--- config.mk ---
export PLATFORM = asap7
export DESIGN_NAME = keypad_scanner_flat
export DESIGN_NICKNAME = d
export VERILOG_FILES = /design/src/rtl/keypad_scanner_if.sv /design/src/rtl/keypad_scanner.sv /design/src/flat_wrapper.sv
export SDC_FILE = /design/constraint.sdc
export NUM_CORES = 1
export LEC_CHECK = 0
export BUFFER_PORTS_ARGS = -buffer_cell BUFx2_ASAP7_75t_R
export CORE_MARGIN = 3
export CORE_UTILIZATION = 35
export CORNER = WC
export DETAILED_ROUTE_END_ITERATION = 10
export PLACE_DENSITY = 0.49
export SLEW_MARGIN = 20
export SYNTH_ARGS = -nofsm -noshare
export SYNTH_HDL_FRONTEND = slang
export SYNTH_SLANG_ARGS = --single-unit
export TNS_END_PERCENT = 10
--- constraint.sdc ---
# times in ps, capacitances in fF
create_clock -name clock -period 1170 [get_ports clock]
set_input_delay 292.5 -clock clock [delete_from_list [all_inputs] [get_ports clock]]
set_output_delay 292.5 -clock clock [all_outputs]
set_load 5 [all_outputs]
--- src/rtl/keypad_scanner_if.sv ---
// keypad_scanner_if
// Bundles the keypad pins and the debounced key output of keypad_scanner.
//   row        keypad rows, active-low, asynchronous to the scanner clock
//   col        column drive, one-hot active-low
//   key        debounced key code, 0-9 digit or 4'hF for no key
//   key_valid  one-clock strobe on each new debounced digit
// Modports:
//   slave   the scanner itself (reads rows, drives columns and key outputs)
//   master  the surrounding keypad/controller side
interface keypad_scanner_if;
  logic [3:0] row;
  logic [2:0] col;
  logic [3:0] key;
  logic       key_valid;

  modport slave (input row, output col, output key, output key_valid);
  modport master (output row, input col, input key, input key_valid);
endinterface

--- src/rtl/keypad_scanner.sv ---
// keypad_scanner
// Scans a 4-row x 3-column matrix keypad one column at a time, builds a
// per-frame key code and debounces it into a registered key/key_valid pair.
// Ports:
//   clock  system clock, rising edge
//   reset  asynchronous, active-low
//   kp     keypad_scanner_if.slave (row in, col/key/key_valid out)
// Parameters:
//   SCAN_DIV  clocks per column slot (>= 4)
//   DEBOUNCE  identical frames needed to accept a press or release (2..15)
module keypad_scanner #(
  parameter int SCAN_DIV = 1000,
  parameter int DEBOUNCE = 4
) (
  input  logic             clock,
  input  logic             reset,
  keypad_scanner_if.slave  kp
);

  localparam int          DIV_W = $clog2(SCAN_DIV);
  localparam logic [3:0]  NOKEY = 4'hF;
  localparam logic [3:0]  DB_N  = 4'(DEBOUNCE);

  typedef enum logic [1:0] {IDLE, PRESS_DB, HELD, RELEASE_DB} state_t;

  logic [3:0]       row_meta;
  logic [3:0]       row_sync;
  logic [DIV_W-1:0] div;
  logic [1:0]       col_sel;
  logic [3:0]       hit_col0;
  logic [3:0]       hit_col1;
  logic             slot_end;
  logic             frame_end;
  logic [11:0]      frame_hits;
  logic [3:0]       hit_count;
  logic [3:0]       last_code;
  logic [3:0]       frame_code;
  state_t           state;
  logic [3:0]       cand;
  logic [3:0]       cnt;
  logic [3:0]       key_r;
  logic             key_valid_r;

  assign slot_end  = (div == DIV_W'(SCAN_DIV - 1));
  assign frame_end = slot_end && (col_sel == 2'd2);
  assign kp.col       = ~(3'b001 << col_sel);
  assign kp.key       = key_r;
  assign kp.key_valid = key_valid_r;

  // Two-flop synchronizer for the asynchronous row inputs; idles high
  // (no key) out of reset.
  always_ff @(posedge clock or negedge reset) begin
    if (!reset) begin
      row_meta <= 4'hF;
      row_sync <= 4'hF;
    end else begin
      row_meta <= kp.row;
      row_sync <= row_meta;
    end
  end

  // Slot divider and column selector. Each column is driven for SCAN_DIV
  // clocks, so the synchronized rows have settled by the slot's last clock.
  // Column 0 and 1 hits are kept until the frame closes on column 2.
  always_ff @(posedge clock or negedge reset) begin
    if (!reset) begin
      div      <= '0;
      col_sel  <= 2'd0;
      hit_col0 <= 4'h0;
      hit_col1 <= 4'h0;
    end else begin
      if (slot_end) begin
        div     <= '0;
        col_sel <= (col_sel == 2'd2) ? 2'd0 : col_sel + 2'd1;
        if (col_sel == 2'd0) hit_col0 <= ~row_sync;
        if (col_sel == 2'd1) hit_col1 <= ~row_sync;
      end else begin
        div <= div + 1'b1;
      end
    end
  end

  // Frame code: the column 2 sample is taken live at frame_end so the last
  // slot counts in the same frame. Only a single hit on a mapped key yields
  // a digit; ghosting, multiple keys, '*' and '#' all collapse to NOKEY.
  always_comb begin
    frame_hits = {~row_sync, hit_col1, hit_col0};
    hit_count  = 4'd0;
    last_code  = NOKEY;
    frame_code = NOKEY;
    for (int c = 0; c < 3; c++) begin
      for (int r = 0; r < 4; r++) begin
        if (frame_hits[c*4 + r]) begin
          hit_count = hit_count + 4'd1;
          if (r < 3)
            last_code = 4'(3*r + c + 1);
          else if (c == 1)
            last_code = 4'd0;
          else
            last_code = NOKEY;
        end
      end
    end
    if (hit_count == 4'd1) frame_code = last_code;
  end

  // Debounce FSM, stepped once per frame. A press must repeat the same digit
  // DEBOUNCE frames in a row; a release must show DEBOUNCE frames without the
  // held digit, and the held digit reappearing mid-release returns to HELD
  // without a new strobe. A different digit during release still counts as
  // release, so it must debounce from IDLE on its own.
  always_ff @(posedge clock or negedge reset) begin
    if (!reset) begin
      state       <= IDLE;
      cand        <= NOKEY;
      cnt         <= 4'd0;
      key_r       <= NOKEY;
      key_valid_r <= 1'b0;
    end else begin
      key_valid_r <= 1'b0;
      if (frame_end) begin
        case (state)
          IDLE: begin
            if (frame_code != NOKEY) begin
              state <= PRESS_DB;
              cand  <= frame_code;
              cnt   <= 4'd1;
            end
          end
          PRESS_DB: begin
            if (frame_code == cand) begin
              cnt <= cnt + 4'd1;
              if (cnt + 4'd1 == DB_N) begin
                state       <= HELD;
                key_r       <= cand;
                key_valid_r <= 1'b1;
              end
            end else if (frame_code == NOKEY) begin
              state <= IDLE;
              cnt   <= 4'd0;
            end else begin
              cand <= frame_code;
              cnt  <= 4'd1;
            end
          end
          HELD: begin
            if (frame_code != cand) begin
              state <= RELEASE_DB;
              cnt   <= 4'd1;
            end
          end
          RELEASE_DB: begin
            if (frame_code == key_r) begin
              state <= HELD;
            end else begin
              cnt <= cnt + 4'd1;
              if (cnt + 4'd1 == DB_N) begin
                state <= IDLE;
                key_r <= NOKEY;
              end
            end
          end
          default: state <= IDLE;
        endcase
      end
    end
  end

endmodule

--- src/flat_wrapper.sv ---
// flat-port wrapper written by rule: the top's interface ports become plain ports
module keypad_scanner_flat 
#(
  parameter int SCAN_DIV = 1000,
  parameter int DEBOUNCE = 4
)
  (clock, reset, kp_row, kp_col, kp_key, kp_key_valid);
  keypad_scanner_if kp_i ();
  input  logic clock;
  input  logic reset;
  input wire logic [$bits(kp_i.row)-1:0] kp_row;
  output wire logic [$bits(kp_i.col)-1:0] kp_col;
  output wire logic [$bits(kp_i.key)-1:0] kp_key;
  output wire logic [$bits(kp_i.key_valid)-1:0] kp_key_valid;
  assign kp_i.row = kp_row;
  assign kp_col = kp_i.col;
  assign kp_key = kp_i.key;
  assign kp_key_valid = kp_i.key_valid;
  keypad_scanner #(.SCAN_DIV(SCAN_DIV), .DEBOUNCE(DEBOUNCE)) u_core (.clock(clock), .reset(reset), .kp(kp_i));
endmodule
# Yosys cells after proc, flatten, opt, wreduce, memory -nomap -nowiden
# Index checks and enable logic that the tools add are counted.
# word_totals
romBits	0
wordCells	117
ff_bits	43
output_inout_bits	8
ramBits	0
mem_count	0
latchBits	0
inputBits	6
# classes
n_reduce_logical	11
n_mux	54
add_sub_neg	14
eq_ne	24
n_mul	0
shifts	1
n_div	0
bitwise_logic	2
n_lt_le_gt_ge	0
# ops
op	count
$mux 4	35
$add 4x1->4 const B	11
$mux 2	8
$pmux 4 s2	2
$pmux 4 s4	1
$reduce_and 6->1	2
$add 10x1->10 const B	1
$eq 10x10->1 const B	1
$mux 10	1
$ne 2x1->1 const B	5
$eq 4x4->1	2
$pmux 2 s4	1
$eq 2x2->1 const B	3
$mux 1	6
$ne 2x2->1 const B	3
$ne 3x1->1 const B	2
$reduce_and 5->1	1
$eq 2x1->1 const B	2
$eq 4x1->1 const B	1
$eq 4x3->1 const B	1
$eq 4x4->1 const B	1
$logic_not 2->1	2
$ne 4x4->1	1
$ne 4x4->1 const B	1
10 further kinds	12

# Longest topological paths before layout
# Gate-level depths: netlist (run 1).
# depth
word_depth	29
depth_mapped	22
mapped_depth_nobuf	19

# Worst setup path before layout (run 1)
# OpenSTA, ideal clock, no wires.
# synth_path
path_type	register to register
startpoint	register u_core.hit_col0[0]
endpoint	register u_core.cnt[2]
path_buffers	2
synth_period_minus_slack_ps	1062.5
t_required_ps	1131.2
path_slack_ps	107.5
setup_time_ps	38.8
path_stages_with_launch	22
arrival_time_ps	1023.7
cell_sequence	DFFASRHQNx1 -> BUFx3 -> MAJx2 -> AND3x1 -> OA31x2 -> OR5x1 -> OA21x2 -> OR2x2 -> AO21x1 -> FAx1 -> AND2x2 -> AND4x1 -> OA31x2 -> AOI211x1 -> OA211x2 -> OA31x2 -> XNOR2x1 -> OA211x2 -> BUFx6f -> AO211x2 -> OR4x1 -> OAI21x1
# synth_via
elab_chain_cells	28
elab_cells_between_ends	47
cone_classes	11 x add/sub; 8 x eq/ne; 27 x mux; 1 x reduce/logical
# synth_lines
item	line_no	text
start, declared	keypad_scanner.sv:30	logic [3:0] hit_col0;
start signal, assigned	keypad_scanner.sv:75	if (col_sel == 2'd0) hit_col0 <= ~row_sync;
$mux 1	keypad_scanner.sv:93	if (frame_hits[c*4 + r]) begin
$add 1x1->2	keypad_scanner.sv:94	hit_count = hit_count + 4'd1;
$mux 4	keypad_scanner.sv:93	
$add 4x1->4	keypad_scanner.sv:94	
$mux 4	keypad_scanner.sv:93	
$add 4x1->4	keypad_scanner.sv:94	
$mux 4	keypad_scanner.sv:93	
$add 4x1->4	keypad_scanner.sv:94	
[12 not listed]	n/a	
$mux 4	keypad_scanner.sv:93	
$add 4x1->4	keypad_scanner.sv:94	
$mux 4	keypad_scanner.sv:93	
$eq 4x1->1	keypad_scanner.sv:104	if (hit_count == 4'd1) frame_code = last_code;
$mux 4 (*)	keypad_scanner.sv:104	
$eq 4x4->1, or another cell as far along	keypad_scanner.sv:131	if (frame_code == cand) begin
$mux 4, or another cell as far along	keypad_scanner.sv:131	
$pmux 4 s4 or $reduce_and 4->1 (tied branches)	n/a	
end signal, assigned	keypad_scanner.sv:132	cnt <= cnt + 4'd1;
end signal, assigned	keypad_scanner.sv:156	cnt <= cnt + 4'd1;
end, declared	keypad_scanner.sv:40	logic [3:0] cnt;
# Every way passes the cells marked *; elsewhere a longest branch is shown, timed or not.
# A chain may end at the register's enable or synchronous reset.

# Worst setup path after layout (run 1)
# layout_path
startpoint	register u_core.hit_col0[3]
endpoint	register u_core.state[0]
# layout_via
elab_chain_cells	22
elab_cells_between_ends	42
cone_classes	8 x add/sub; 11 x eq/ne; 22 x mux; 1 x reduce/logical
# layout_lines
item	line_no	text
$mux 4	keypad_scanner.sv:93	
$add 4x1->4	keypad_scanner.sv:94	
$mux 4	keypad_scanner.sv:93	
$add 4x1->4	keypad_scanner.sv:94	
$mux 4	keypad_scanner.sv:93	
$add 4x1->4	keypad_scanner.sv:94	
$mux 4	keypad_scanner.sv:93	
$add 4x1->4	keypad_scanner.sv:94	
[6 not listed]	n/a	
$mux 4	keypad_scanner.sv:93	
$add 4x1->4	keypad_scanner.sv:94	
$mux 4	keypad_scanner.sv:93	
$eq 4x1->1	keypad_scanner.sv:104	
$mux 4 (*)	keypad_scanner.sv:104	
$eq 4x4->1, or another cell as far along	keypad_scanner.sv:153	if (frame_code == key_r) begin
$ne 3x1->1 (no source line), or another cell as far along	n/a	
$reduce_and 6->1 (no source line) or $pmux 2 s4 (tied branches)	n/a	
end signal, assigned	keypad_scanner.sv:114	state <= IDLE;
end signal, assigned	keypad_scanner.sv:154	state <= HELD;
end signal, assigned	keypad_scanner.sv:158	state <= IDLE;
end, declared	keypad_scanner.sv:38	state_t state;
# Marked as above.

==> results of run 1 <==
## path summary, 6_finish.rpt
check,from,end,cells after the start
setup / recovery,u_core.hit_col0[3]$_DFFE_PN0P_,u_core.state[0]$_DFFE_PN0P_,20
min in group asynchronous,reset,u_core.hit_col1[2]$_DFFE_PN0P_,1
setup reg to reg,u_core.hit_col0[3]$_DFFE_PN0P_,u_core.state[0]$_DFFE_PN0P_,20
max in group asynchronous,reset,u_core.cand[3]$_DFFE_PN1P_,2
hold / removal,u_core.row_meta[1]$_DFF_PN1_,u_core.row_sync[1]$_DFF_PN1_,1
hold reg to reg,u_core.row_meta[1]$_DFF_PN1_,u_core.row_sync[1]$_DFF_PN1_,1
## power breakdown
group / internal (uW) / leakage [uW] / switching, uW
Clock: 7.27 / 0.0113 / 11.2
Sequential: 21.0 / 0.0867 / 0.463
Combinational: 3.67 / 0.525 / 4.83
## worst max-delay path: stages (launching register included)
cell and delay (ps):
DFFASRHQNx1 127, BUFx2 56, AND2x2 32, AO32x1 52
AND2x2 39, OR5x1 72, OA21x2 31, OR2x2 34
AO21x1 40, FAx1 70, AND2x2 44, AND4x1 46
OA31x2 47, AOI211x1 22, OA211x2 64, OA31x2 62
XOR2x1 56, OR3x2 78, NAND2x1 26, AO221x1 50
XNOR2x1 34
## placed cells by master (no fill, tap or decap), types with 6 or more instances in the layout
cell	netlist	layout
NOR2x1	13	13
OA21x2	19	19
DFFASRHQNx1	43	43
OR2x2	11	11
XNOR2x2	7	7
XNOR2x1	7	7
AOI211x1	6	6
NAND2x1	21	21
BUFx2	9	20
AO21x1	13	13
TIEHIx1	1	43
OAI21x1	12	12
OA211x2	8	8
XOR2x2	6	6
AOI21x1	11	11
INVx1	38	38
OR3x1	25	25
AND3x1	20	20
OA31x2	9	9
OR4x1	10	10
AND2x2	21	21
## cell type report
type                       instances  area (um2)
tap                               86        2.51
clock inverter                     2       0.146
fill                             695        83.7
sequential                        43        16.3
clock buffer                       6       0.583
tie                               43        1.88
inverter                          39        1.72
multi-input combinational        261        30.5
timing repair buffer              23        1.82
## sequential cells by signal, indices dropped and copies added, names as in the netlist
register             count
u_core.cand              4
u_core.cnt               4
u_core.col_sel           2
u_core.div              10
u_core.hit_col0          4
u_core.hit_col1          4
u_core.kp.key            4
u_core.kp.key_valid      1
u_core.row_meta          4
u_core.row_sync          4
u_core.state             2
## metal layers
metal  global-route usage  vias up  share of wire
M7                      0        -              0
M6                      0        0              0
M5                0.00518        0         0.0078
M4                 0.0120       13          0.054
M3                 0.0670       93           0.48
M2                 0.0817     1921           0.45
M1                      -     1320              -
## cell families after synthesis
kind of cell | Yosys count | synth area share
DFF | 43 | 0.320
adders and majority gates | 3 | 0.0106
other | 1 | 0.000859
and+or+nand+nor | 140 | 0.261
xor gates and xnor gates | 21 | 0.0685
buffers and inverters | 61 | 0.0799
AOI/OAI and AO/OA | 97 | 0.259
## metrics by stage
stage	cell area (um2)	cells
after global placement	54.6	493
final	55.4	503
after global routing	55.4	503
after floorplan	52.7	408
after CTS	55.3	501
after detailed placement	54.6	493
==> impl_metrics.json, run 1 <==
{
  "cts_buffers": 5,
  "tightestPinTransition_ps": 187,
  "ys_types": 47,
  "cts_tree": "done",
  "drt_pass1_iterations": 3,
  "cts.clk_slew.worst_paths_ps": 36,
  "fin_hold_ws_ps": 64.6,
  "critPathArrivalTime_ps": 1170,
  "syn_inst": 366,
  "hold_buffers": 0,
  "setup_viol": 0,
  "leakagePower_uw": 0.624,
  "synthTopCellsByCount": "DFFASRHQNx1, INVx1, OR3x1, AND2x2, NAND2x1",
  "synth_seq_cells": 43,
  "status": "finished clean",
  "io_buffers": 13,
  "routed_via_density": 6.65,
  "rsz0062_at_grt": "no",
  "wirelength_um": 900,
  "design.core.area_um2": 139,
  "cp-start-kind": "flop",
  "grt_pass1_wl_um": 1510,
  "cts_sinks": 43,
  "num_antenna_cells": 0,
  "grt_remaining_overflow": 0,
  "dpl.hpwl_um": 704,
  "clock.fmax_ghz": 0.894,
  "power_uw": 49.0,
  "cts_root_buffer": "BUFx4",
  "drive_gt1_frac": 0.312,
  "antenna_left": 0,
  "start_util": 0.366,
  "wl_m4_um": 49,
  "maxCapViolCount": 0,
  "die-width_um": 18.1,
  "hold_viol": 0,
  "hold_path_class": "flop to flop",
  "rrSetupSlack_ps": 51,
  "num-nets-final": 424,
  "via_count": 3347,
  "yosysSeqAreaShare": 0.320,
  "num_io_pins": 14,
  "avgSynthCellArea_um2": 0.139,
  "drt_iter0_markers": 63,
  "fin_crit_sh": 0.956,
  "netlist_area_um2": 50.9,
  "die-area_um2": 326,
  "slew_headroom": 0.416,
  "htree_levels": 2,
  "ir_worst_vdd_mv": 0.507,
  "yosysMostFrequentCell": "DFFASRHQNx1",
  "clock_path_buffers": 2,
  "fin_ws_ps": 51.4,
  "worst_setup_path_end_kind": "flop",
  "postCtsResizedCells": 0,
  "synthToLayoutAreaGrowth_pct": 8.94,
  "critPathMaxFanout": 7,
  "grt_max_degree": 24,
  "ys_warn_count": 1,
  "period_minus_slack_ps": 1119,
  "synth_top_area_cell": "DFFASRHQNx1",
  "cp_data_required_time_ps": 1222,
  "fin_setup_tns_ps": 0,
  "postCtsSetupBuffers": 0,
  "track_usage": 0.0343,
  "synth_ff_type": "DFFASRHQNx1",
  "die_h_um": 18.1,
  "drt-m2-wl_um": 407,
  "insertion_delay_ps": 83,
  "drc": 0,
  "synthArstFlopShare": 1.00,
  "synth_top_area_frac": 0.320,
  "fin_skew_ps": 5.11,
  "fin_util": 0.398,
  "rows": 43,
  "synthTopCellsByArea": "DFFASRHQNx1, OR3x1, OA31x2",
  "path_class": "flop to flop",
  "powerDensity_nw_per_um2": 883,
  "gp_congestion": 0.542,
  "slew_viol_final": 0,
  "post-place-ws_ps": 31.1,
  "grt_pass1_vias": 3062,
  "detail_route.wl_per_cell_um": 1.79,
  "wl_m3_um": 436
}
Note: power is estimated with default switching activity, not from simulation.
==> inputs of run 2 (changes only) <==
==> constraint.sdc (replaced) <==
# times in ps, capacitances in fF
create_clock -name clock -period 1080 [get_ports clock]
set_input_delay 270 -clock clock [delete_from_list [all_inputs] [get_ports clock]]
set_output_delay 270 -clock clock [all_outputs]
set_load 5 [all_outputs]
==> impl_metrics.json, run 2 (synthesis gave the netlist of run 1 again) <==
{
  "die-area_um2": 326,
  "place_area_um2": 55.4,
  "top_register": "u_core.div",
  "grt_pass1_wl_um": 1530,
  "cts_buffers": 5,
  "period_minus_slack_ps": 1078,
  "drc": 0,
  "crit_cells": 20,
  "rows": 43,
  "slew_viol_final": 0,
  "crit_slowest_cell": "DFFASRHQNx1",
  "setup_viol": 0,
  "reg2reg_to": "u_core.cand[0]$_DFFE_PN1P_",
  "die_h_um": 18.1,
  "drt_pass1_iterations": 3,
  "clock.fmax_ghz": 0.927,
  "routed_via_density": 6.54,
  "ir_worst_vdd_mv": 0.508,
  "cp_cell_sequence": "BUFx6f > AND2x4 > AO32x1 > OA31x2 > OR5x1 > OA21x2 > OR2x2 > AO21x1 > FAx1 > AND2x2 > AND4x1 > OA31x2 > AOI211x1 > OA211x2 > OA31x2 > XOR2x1 > OR3x2 > OAI21x1 > OR4x1 > OA21x2",
  "track_usage": 0.0349,
  "grt_remaining_overflow": 0,
  "worstHoldEndpoint": "u_core.row_sync[3]$_DFF_PN1_",
  "r2r_start": "u_core.hit_col0[1]$_DFFE_PN0P_",
  "fillers": 734,
  "cts.clk_slew.worst_paths_ps": 40,
  "hold_viol": 0,
  "mostFrequentLayoutCell": "BUFx2",
  "path_class": "flop to flop",
  "start_util": 0.366,
  "cts_sinks": 43,
  "num_io_pins": 14,
  "cts_root_buffer": "BUFx4",
  "io_buffers": 13,
  "rrSetupSlack_ps": 2,
  "drive_gt1_frac": 0.361,
  "via_count": 3478,
  "antenna_left": 0,
  "fin_setup_tns_ps": 0,
  "wirelength_um": 952,
  "dpl.hpwl_um": 721,
  "tightestPinTransition_ps": 184,
  "drt-m2-wl_um": 423,
  "grt_max_degree": 23,
  "gp_congestion": 0.532,
  "crit_family": "compound AO/OA/AOI/OAI gates",
  "hold_path_class": "flop to flop",
  "slew_headroom": 0.425,
  "htree_levels": 2,
  "wl_m3_um": 460,
  "cp_data_required_time_ps": 1138,
  "design.core.area_um2": 139,
  "critPathArrivalTime_ps": 1136,
  "powerDensity_nw_per_um2": 947,
  "die-width_um": 18.1,
  "largest_register_ffs": 10,
  "maxCapViolCount": 0,
  "cp-start-kind": "flop",
  "detail_route.wl_per_cell_um": 1.79,
  "hold_start": "u_core.row_meta[3]$_DFF_PN1_",
  "grt_pass1_vias": 3097,
  "status": "finished clean",
  "layout_common_cells": "BUFx2, DFFASRHQNx1, TIEHIx1",
  "r2r_cells": 20,
  "fin_skew_ps": 5.95,
  "clock_path_buffers": 2,
  "insertion_delay_ps": 84,
  "critPathMaxFanout": 15,
  "cpPeakStageDelay_ps": 99,
  "synthToLayoutAreaGrowth_pct": 14.1,
  "num-nets-final": 453,
  "rsz0062_at_grt": "yes",
  "path_buf_inv": 1,
  "fin_crit_sh": 0.998,
  "hold_depth": 1,
  "final_area_um2": 58.1,
  "drt_iter0_markers": 84,
  "worst_setup_path_end_kind": "flop",
  "leakagePower_uw": 0.694,
  "num_antenna_cells": 0,
  "cts_tree": "done",
  "crit_top_cell": "OA31x2",
  "wl_m4_um": 60
}
==> run 2: where the power goes <==
group	total (uW)	switching [uW]	leakage, uW	internal, uW
Sequential	23.2	0.425	0.0867	22.7
Clock	21.4	13.4	0.0132	7.95
Combinational	10.5	5.42	0.594	4.45
Total	55.0	19.3	0.694	35.1
==> run 2: final cells by class <==
type	instances	area, um2	area share
Timing Repair Buffer	52	4.26	0.0733
Multi-Input combinational cell	261	30.6	0.527
Tap cell	86	2.51	0.0432
Inverter	39	1.74	0.0299
Sequential cell	43	16.3	0.281
Tie cell	43	1.88	0.0324
Clock buffer	5	0.510	0.00879
Clock inverter	3	0.292	0.00502
==> run 2: timing repair <==
action	in CTS	in global routing
setup buffers	0	21
gates resized for setup	1	5
hold endpoints to repair	0	0
cloned	0	1
hold buffers	0	0
setup endpoints to repair	8	15
pin swaps	2	21
==> run 2: metrics by stage <==
stage          hold slack, ps  total power [uW]  setup WS (ps)  utilization  cells
3_3_place_gp             67.6              34.1           14.0        0.398    502
5_1_grt                  67.1              57.4          -33.7        0.417    532
6_report                 63.5              55.0           1.75        0.417    532
2_1_floorplan            67.2              32.1           17.5            -    408
4_1_cts                  64.7              55.5          -1.80        0.405    510
3_5_place_dp             68.4              34.1          -1.46        0.398    502
==> run 2: worst max path at each step <==
stage                                   start                          to  slack (ps)
6_report       u_core.hit_col0[1]$_DFFE_PN0P_  u_core.cand[0]$_DFFE_PN1P_           2
5_1_grt        u_core.hit_col0[2]$_DFFE_PN0P_   u_core.cnt[0]$_DFFE_PN0P_         -34
4_1_cts        u_core.hit_col0[3]$_DFFE_PN0P_  u_core.cand[1]$_DFFE_PN1P_          -2
3_5_place_dp   u_core.hit_col0[1]$_DFFE_PN0P_  u_core.cand[1]$_DFFE_PN1P_          -1
3_3_place_gp   u_core.hit_col0[1]$_DFFE_PN0P_  u_core.cand[1]$_DFFE_PN1P_          14
2_1_floorplan  u_core.hit_col0[0]$_DFFE_PN0P_   u_core.cnt[2]$_DFFE_PN0P_          18
==> run 2: routing by layer <==
metal,track usage,up-vias,part of all wire
M1,-,1375,-
M3,0.0677,113,0.48
M2,0.0838,1978,0.44
M6,0,0,0
M7,0,-,0
M4,0.0123,12,0.063
M5,0.00481,0,0.0074
==> run 2: worst reg2reg max path: stages, from the launching register on <==
cell         delay (ps)
DFFASRHQNx1          99
BUFx6f               47
AND2x4               37
AO32x1               54
OA31x2               44
OR5x1                70
OA21x2               31
OR2x2                35
AO21x1               39
FAx1                 73
AND2x2               48
AND4x1               43
OA31x2               47
AOI211x1             20
OA211x2              63
OA31x2               56
XOR2x1               54
OR3x2                76
OAI21x1              44
OR4x1                41
OA21x2               32
==> inputs of run 3 (changes only) <==
--- a/config.mk
+++ b/config.mk
@@ -10,6 +10,7 @@
 export CORE_UTILIZATION = 35
 export CORNER = WC
 export DETAILED_ROUTE_END_ITERATION = 10
+export MAX_ROUTING_LAYER = M5
 export PLACE_DENSITY = 0.49
 export SLEW_MARGIN = 20
 export SYNTH_ARGS = -nofsm -noshare
==> impl_metrics.json, run 3 (synthesis gave the netlist of run 1 again) <==
{
  "status": "finished clean",
  "drt_pass1_iterations": 3,
  "cts_root_buffer": "BUFx4",
  "start_util": 0.366,
  "power_uw": 55.9,
  "hold_path_class": "flop to flop",
  "detail_route.wl_per_cell_um": 1.76,
  "leakagePower_uw": 0.687,
  "fin_hold_ws_ps": 63.7,
  "setup_viol": 0,
  "die_h_um": 18.1,
  "antenna_left": 0,
  "drive_gt1_frac": 0.359,
  "grt_remaining_overflow": 0,
  "top_register": "u_core.div",
  "critPathMaxFanout": 7,
  "rsz0062_at_grt": "yes",
  "maxCapViolCount": 0,
  "die-width_um": 18.1,
  "fin_crit_sh": 0.996,
  "largest_register_ffs": 10,
  "path_class": "flop to flop",
  "io_buffers": 13,
  "critPathArrivalTime_ps": 1131,
  "slew_viol_final": 0,
  "powerDensity_nw_per_um2": 966,
  "multi_input_area_um2": 30.6,
  "cp-start-kind": "flop",
  "gp_congestion": 0.580,
  "post-place-ws_ps": 1.23,
  "num_antenna_cells": 0,
  "dpl.hpwl_um": 715,
  "design.core.area_um2": 139,
  "regArea_um2": 16.3,
  "fin_skew_ps": 5.57,
  "period_minus_slack_ps": 1075,
  "fin_util": 0.416,
  "cts.clk_slew.worst_paths_ps": 39,
  "drt_iter0_markers": 64,
  "synthToLayoutAreaGrowth_pct": 13.7,
  "slew_headroom": 0.443,
  "die-area_um2": 326,
  "grt_pass1_vias": 3107,
  "routed_via_density": 6.41,
  "via_count": 3393,
  "tightestPinTransition_ps": 178,
  "num_io_pins": 14,
  "layout_common_cells": "DFFASRHQNx1, TIEHIx1, BUFx2",
  "fillers": 723,
  "num-nets-final": 450,
  "insertion_delay_ps": 83,
  "htree_levels": 2,
  "grt_pass1_wl_um": 1530,
  "wirelength_um": 933,
  "track_usage": 0.0451,
  "clock_path_buffers": 2,
  "r2r_cells": 20,
  "worst_setup_path_end_kind": "flop",
  "cts_tree": "done",
  "drc": 0,
  "fin_ws_ps": 4.70,
  "cts_buffers": 5,
  "hold_depth": 1,
  "grt_max_degree": 24,
  "cts_sinks": 43,
  "cp_data_required_time_ps": 1136,
  "ir_worst_vdd_mv": 0.584,
  "hold_viol": 0,
  "rows": 43,
  "clock.fmax_ghz": 0.930
}
run 3: cell count changes in the layout (fill, tap and decap cells not counted):
cell | previous run | this run
INVx4 | 0 | 1
BUFx8 | 0 | 1
INVx3 | 1 | 0
BUFx6f | 6 | 5
AO22x1 | 1 | 0
AO22x2 | 0 | 1
BUFx2 | 44 | 41
BUFx3 | 2 | 3
INVx6 | 1 | 0
run 3: worst paths after layout:
check	from	to	slack, ps
worst min-delay path	u_core.row_meta[3]$_DFF_PN1_	u_core.row_sync[3]$_DFF_PN1_	64
max in group asynchronous	reset	u_core.row_meta[2]$_DFF_PN1_	655
worst max register to register	u_core.hit_col0[0]$_DFFE_PN0P_	u_core.cand[0]$_DFFE_PN1P_	5
worst max-delay path	u_core.hit_col0[0]$_DFFE_PN0P_	u_core.cand[0]$_DFFE_PN1P_	5
worst min register to register	u_core.row_meta[3]$_DFF_PN1_	u_core.row_sync[3]$_DFF_PN1_	64
min in group asynchronous	reset	u_core.state[1]$_DFFE_PN0P_	210
run 3: critical path, stage by stage, from the launching register on:
cell,delay [ps]
DFFASRHQNx1,108
BUFx6f,42
AND2x4,32
AO32x1,49
OA31x2,44
OR5x1,69
OA21x2,31
OR2x2,35
AO21x1,39
FAx1,72
AND2x2,47
AND4x1,42
OA31x2,45
AOI211x1,19
OA211x2,63
OA31x2,60
XOR2x1,55
OR3x2,78
OAI21x1,44
OR4x1,40
OA21x2,32
run 3: final cells by class:
| class | instances | share of cell area |
|---|---|---|
| timing repair buffer | 49 | 0.0687 |
| inverter | 39 | 0.0300 |
| tap | 86 | 0.0433 |
| clock buffer | 6 | 0.0118 |
| clock inverter | 2 | 0.00327 |
| tie | 43 | 0.0325 |
| sequential | 43 | 0.282 |
| multi-input combinational | 261 | 0.529 |
run 3: per-layer routing:
| layer | GRT usage | vias to the layer above | wire [um] |
|---|---|---|---|
| M1 | - | 1371 | - |
| M2 | 0.0841 | 1928 | 424 |
| M4 | 0.0121 | 10 | 49 |
| M3 | 0.0666 | 84 | 452 |
| M5 | 0.00444 | 0 | 7 |
| M6 | - | 0 | 0 |
| M7 | - | - | 0 |
run 3: timing repair:
action,4_1_cts,5_1_grt
setup buffers,0,18
setup endpoints to repair,6,15
resized for setup,0,6
cloned,0,1
pin swaps,2,14
endpoints found under the hold margin,0,0
hold buffers,0,0
run 3: where the power goes:
group	internal, uW	total [uW]	switching (uW)
registers	22.7	23.2	0.419
clock network	9.85	22.5	12.6
logic	4.30	10.3	5.37
total	36.8	55.9	18.4
run 3: per-stage QoR:
step,cells,setup TNS [ps],instance area [um2]
finish,529,0,57.9
floorplan,408,0,52.7
global placement,502,0,55.4
CTS,510,-11.0,56.3
detailed placement,502,0,55.4
global route,529,-327,57.9
